`config.mk`:
```
export PLATFORM = ihp-sg13g2
export DESIGN_NAME = addsub_pipe
export DESIGN_NICKNAME = d
export VERILOG_FILES = /design/src/rtl/addsub_pkg.sv /design/src/rtl/addsub_chunk.sv /design/src/rtl/addsub_pipe.sv
export SDC_FILE = /design/constraint.sdc
export NUM_CORES = 1
export LEC_CHECK = 0
export BUFFER_PORTS_ARGS = -buffer_cell sg13g2_buf_2
export CORE_MARGIN = 35
export CORE_UTILIZATION = 59
export DETAILED_ROUTE_END_ITERATION = 10
export MAX_ROUTING_LAYER = Metal4
export PLACE_DENSITY = 0.87
export SYNTH_ARGS = -nofsm -noshare
export SYNTH_HDL_FRONTEND = slang
export SYNTH_SLANG_ARGS = --single-unit
```
`constraint.sdc`:
```
create_clock -name CLK -period 2.6 [get_ports CLK]
set_clock_uncertainty 0.1 [all_clocks]
set_input_delay 0 -clock CLK [delete_from_list [all_inputs] [get_ports CLK]]
set_output_delay 0 -clock CLK [all_outputs]
set_load 0.02 [all_outputs]
```
`src/rtl/addsub_pkg.sv`:
```
// Shared types and elaboration helpers for the pipelined adder/subtractor.
package addsub_pkg;

  typedef enum logic {
    OP_ADD = 1'b0,
    OP_SUB = 1'b1
  } op_e;

  localparam int MIN_WIDTH = 32'sd2;

  function automatic int chunk_w(input int width, input int stages);
    return width / stages;
  endfunction

  function automatic bit cfg_ok(input int width, input int stages);
    return (width >= MIN_WIDTH) && (stages >= 32'sd1) && (stages <= width) &&
           ((width % stages) == 32'sd0);
  endfunction

endpackage

```
`src/rtl/addsub_chunk.sv`:
```
// Combinational CW-bit ripple adder slice; one slice per pipeline stage.
module addsub_chunk
  import addsub_pkg::*;
#(
  parameter int CW = 4
) (
  input  logic [CW-1:0] a,
  input  logic [CW-1:0] b,
  input  logic          cin,
  output logic [CW-1:0] s,
  output logic          cout,
  output logic          a_msb,
  output logic          b_msb
);

  logic [CW:0] c_s;

  // Ripple the carry through the slice one bit at a time.
  always_comb begin
    c_s    = '0;
    s      = '0;
    c_s[0] = cin;
    for (int i = 0; i < CW; i++) begin
      s[i]     = a[i] ^ b[i] ^ c_s[i];
      c_s[i+1] = (a[i] & b[i]) | (c_s[i] & (a[i] ^ b[i]));
    end
  end

  assign cout  = c_s[CW];
  assign a_msb = a[CW-1];
  assign b_msb = b[CW-1];

endmodule

```
`src/rtl/addsub_pipe.sv`:
```
// Pipelined WIDTH-bit add/sub, one carry-chain chunk per stage with operand skew and result deskew.
// Define ADDSUB_SATURATE_EN to clamp signed overflow in the last stage instead of wrapping.
module addsub_pipe
  import addsub_pkg::*;
#(
  parameter int WIDTH  = 8,
  parameter int STAGES = 2
) (
  input  logic             CLK,
  input  logic             ASYNCRESETN,
  input  logic             I_VALID,
  output logic             I_READY,
  input  logic [WIDTH-1:0] I0,
  input  logic [WIDTH-1:0] I1,
  input  logic             SUB,
  input  logic             CIN,
  output logic             O_VALID,
  input  logic             O_READY,
  output logic [WIDTH-1:0] O,
  output logic             COUT,
  output logic             OV
);

  localparam int CW = chunk_w(WIDTH, STAGES);

  if (!cfg_ok(WIDTH, STAGES)) begin : g_cfg_err
    $error("addsub_pipe: WIDTH must be >= 2 and a multiple of STAGES");
  end

  op_e              op_s;
  logic             adv_s;
  logic             ov_s;
  logic [WIDTH-1:0] o_nxt_s;

  logic [WIDTH-1:0] a_in_s    [STAGES];
  logic [WIDTH-1:0] b_in_s    [STAGES];
  logic [WIDTH-1:0] res_in_s  [STAGES];
  logic [WIDTH-1:0] res_nxt_s [STAGES];
  logic             cin_s     [STAGES];
  logic             vld_in_s  [STAGES];
  logic [CW-1:0]    sum_s     [STAGES];
  logic             cout_s    [STAGES];
  logic             a_msb_s   [STAGES];
  logic             b_msb_s   [STAGES];

  logic [WIDTH-1:0] a_r     [STAGES];
  logic [WIDTH-1:0] b_r     [STAGES];
  logic [WIDTH-1:0] res_r   [STAGES];
  logic             carry_r [STAGES];
  logic             vld_r   [STAGES];
  logic [WIDTH-1:0] o_r;
  logic             cout_r;
  logic             ov_r;

  assign op_s  = op_e'(SUB);
  assign adv_s = O_READY | ~vld_r[STAGES-1];

  // Stage 0 takes the ports; every later stage reads its predecessor's registers.
  always_comb begin
    a_in_s[0]   = I0;
    b_in_s[0]   = (op_s == OP_SUB) ? ~I1 : I1;
    cin_s[0]    = CIN;
    vld_in_s[0] = I_VALID;
    res_in_s[0] = '0;
    for (int i = 1; i < STAGES; i++) begin
      a_in_s[i]   = a_r[i-1];
      b_in_s[i]   = b_r[i-1];
      cin_s[i]    = carry_r[i-1];
      vld_in_s[i] = vld_r[i-1];
      res_in_s[i] = res_r[i-1];
    end
  end

  for (genvar g = 0; g < STAGES; g++) begin : g_chunk
    addsub_chunk #(
      .CW(CW)
    ) u_chunk (
      .a    (a_in_s[g][g*CW +: CW]),
      .b    (b_in_s[g][g*CW +: CW]),
      .cin  (cin_s[g]),
      .s    (sum_s[g]),
      .cout (cout_s[g]),
      .a_msb(a_msb_s[g]),
      .b_msb(b_msb_s[g])
    );
  end

  // Splice each stage's fresh chunk into the lower result bits it inherited.
  always_comb begin
    for (int i = 0; i < STAGES; i++) begin
      res_nxt_s[i]             = res_in_s[i];
      res_nxt_s[i][i*CW +: CW] = sum_s[i];
    end
  end

  // Signed overflow from the MSB operands and MSB of the sum, with optional clamp.
  always_comb begin
    ov_s = (a_msb_s[STAGES-1] == b_msb_s[STAGES-1]) &
           (res_nxt_s[STAGES-1][WIDTH-1] != a_msb_s[STAGES-1]);
`ifdef ADDSUB_SATURATE_EN
    if (ov_s) begin
      o_nxt_s = a_msb_s[STAGES-1] ? {1'b1, {(WIDTH-1){1'b0}}} : {1'b0, {(WIDTH-1){1'b1}}};
    end else begin
      o_nxt_s = res_nxt_s[STAGES-1];
    end
`else
    o_nxt_s = res_nxt_s[STAGES-1];
`endif
  end

  // All stages shift together, and only when the output side can advance.
  always_ff @(posedge CLK or negedge ASYNCRESETN) begin
    if (!ASYNCRESETN) begin
      for (int i = 0; i < STAGES; i++) begin
        vld_r[i]   <= 1'b0;
        carry_r[i] <= 1'b0;
        a_r[i]     <= '0;
        b_r[i]     <= '0;
        res_r[i]   <= '0;
      end
      o_r    <= '0;
      cout_r <= 1'b0;
      ov_r   <= 1'b0;
    end else if (adv_s) begin
      for (int i = 0; i < STAGES; i++) begin
        vld_r[i]   <= vld_in_s[i];
        carry_r[i] <= cout_s[i];
        a_r[i]     <= a_in_s[i];
        b_r[i]     <= b_in_s[i];
        res_r[i]   <= res_nxt_s[i];
      end
      o_r    <= o_nxt_s;
      cout_r <= cout_s[STAGES-1];
      ov_r   <= ov_s;
    end
  end

  assign I_READY = adv_s;
  assign O_VALID = vld_r[STAGES-1];
  assign O       = o_r;
  assign COUT    = cout_r;
  assign OV      = ov_r;

endmodule

```
==> qor.yml <==
run_status:
  status: "finished, final reports clean"
route:
  wl_mm: 5.92
  drtIter0Drc: 44
  ant_nets: 0
  drc: 0
  dr_total_vias: 1295
  vias_per_cell: 6.32
  dr.pass1.iters: 4
  post_drt_wl_per_cell_um: 28.9
finish:
  final_common_cell: "buf_2"
  mostFrequentLayoutCells: "buf_2 (38), dfrbpq_1 (25), o21ai_1 (18)"
  nets: 226
  n_fill_cell: 161
  diodes: 0
  areaGrowthSynthToFinish_pct: 23.6
  drive_above_1_share_pct: 20.5
sta:
  fmax_ghz: 0.602
  whs_ns: 0.0294
  grt_setup_unrepaired: "no"
  tightest_slew_ns: 0.297
  timing.setup.tns_ns: 0
  setup_violations: 0
  drv_fanout: 0
  maxSlewHeadroom_pct: 88.2
  finalHoldViolations: 0
  slew_viol_final: 0
  period_needed_ns: 1.66
  period_share_pct: 63.9
placed_design:
  routabilityCongestion: 0.647
  dp_hpwl_mm: 4.31
  portBuffers: 33
flow_run:
  maxCapViolCount: 0
grt:
  track_usage_pct: 6.03
  grt_max_degree: 9
  overflow: 0
  grt_pass1_wl_mm: 8.79
  antenna_found_initial: 0
  grt_pass1_vias: 1274
clock_network:
  cts_tree: "done"
  cts_resized: 0
  htree_num_levels: 2
  clockRootBuffer: "buf_2"
  path_clk_slew_ns: 0.08
  clock_latency_ns: 0.22
  max-clock-path-buffers: 2
  numCtsBuffers: 5
  clkSinkCount: 25
  cts_setup_buffers: 0
synthesis:
  yosys_register_bits: 25
  synth_ff_type: "dfrbpq_1"
  synth.distinct_cells: 28
  syn_nets: 165
  seq_area_frac_synth_pct: 47.7
  syn_area_per_cell_sq_um: 18.0
  yosysWarnings: 1
  syn_area_sq_um: 2570
  synthCells: 143
setup_path:
  required_ns: 2.60
  r2r_start: "O_VALID"
  reg2regPathDepth: 6
  critical_path_class: "flop to flop"
  rrSetupSlack_ns: 0.94
  rr_endpoint: "carry_r[1]"
  critPathLaunchType: "flop"
  cp_max_fo: 8
  end_kind: "flop"
  cp.arrival_ns: 1.67
die:
  dieArea_sq_um: 18500
  coreArea_sq_um: 3980
  io_pins: 34
  tapCellCount: 0
  rows: 16
  initial_core_util_pct: 64.6
  die_x_um: 136
  die_height_um: 136
pwr:
  power.leakage_uw: 0.0741
  power_density_nw_per_um2: 350
  ir_worst_vdd_mv: 2.37
min_path:
  holdCritPathClass: "input pin to flop"
  hold-path-endpoint: "o_nxt_s[1]"
  hp-start: "I0[1]"
  hold_path_depth: 4
[cells by family (layout without fill, tap and decap cells)]
logic type      after synthesis  in the layout  synth area share, %
xor+xnor                     21             21                 11.9
simple gates                 44             44                 16.0
mux                          10             10                 7.07
compound gates               33             33                 12.4
buf+inv                      10             72                 4.95
flops                        25             25                 47.7
[critical path: stages (launching register included)]
cell and delay [ns]:
dfrbpq_1 0.20, nor2b_1 0.24, buf_1 0.22, buf_1 0.19, a21oi_1 0.11, o21ai_1 0.07, dlygate4sd3_1 0.42
[through the flow]
step                utilization [%]  setup slack (ns)  total power, uW  cell area [sq um]  instances
floorplan                         -              1.46              859               2570        143
global placement               71.3              1.36              951               2830        180
detailed placement             71.3              1.28              965               2830        180
CTS                            79.8              1.02             1110               3170        205
global route                   79.8             0.845             1160               3170        205
finish                         79.8             0.939             1110               3170        205
[area by class of cell]
| class | count | area, sq um | area share (%) |
|---|---|---|---|
| clock buffer | 5 | 45.4 | 1.43 |
| clock inverter | 3 | 16.3 | 0.515 |
| inverter | 4 | 21.8 | 0.686 |
| multi-input combinational | 108 | 1220 | 38.3 |
| sequential | 25 | 1220 | 38.6 |
| timing repair buffer | 60 | 650 | 20.5 |
[Yosys cell counts, drive strengths merged, types with 4 or more instances]
master	n	share of area, %
dfrbpq	25	48
nand3	5	1.8
nor2b	6	2.4
nand2	12	3.4
a22oi	4	1.7
o21ai	18	6.4
xor2	11	6.2
buf	6	4.1
xnor2	10	5.7
a21oi	8	2.8
nor2	7	2.0
mux2	10	7.1
inv	4	0.85
[how the worst max path moves through the flow]
stage                 start  slack, ns         end  cells after the start
floorplan           O_VALID       1.46   a_in_s[7]                      6
detailed placement  O_VALID       1.28  o_nxt_s[3]                      6
CTS                 O_VALID       1.02  carry_r[1]                      6
global placement    O_VALID       1.36  o_nxt_s[3]                      6
global route        O_VALID       0.84  carry_r[1]                      6
finish              O_VALID       0.94  carry_r[1]                      6
[per-layer routing]
metal | global-route usage [%] | up-vias | wire length [um]
Metal5 | - | - | 0
Metal4 | 0.544 | 0 | 386
Metal3 | 6.35 | 62 | 2530
Metal2 | 11.1 | 598 | 3000
Metal1 | - | 635 | -
[repair_timing]
item,4_1_cts,5_1_grt
hold endpoints to repair,15,0
hold buffers,17,0
setup endpoints to repair,0,0
[sequential cells by signal (all words and copies together), names as in the netlist]
register  flops
O             8
a_in_s        4
b_in_s        4
o_nxt_s       4
COUT          1
OV            1
O_VALID       1
carry_r       1
vld_in_s      1
[report_power, final]
group,switching (uW),total (uW),internal [uW]
Combinational,158,301,144
Sequential,45.0,683,638
Clock,84.1,126,42.2
Total,287,1110,824
(Power assumes the default switching activity.)
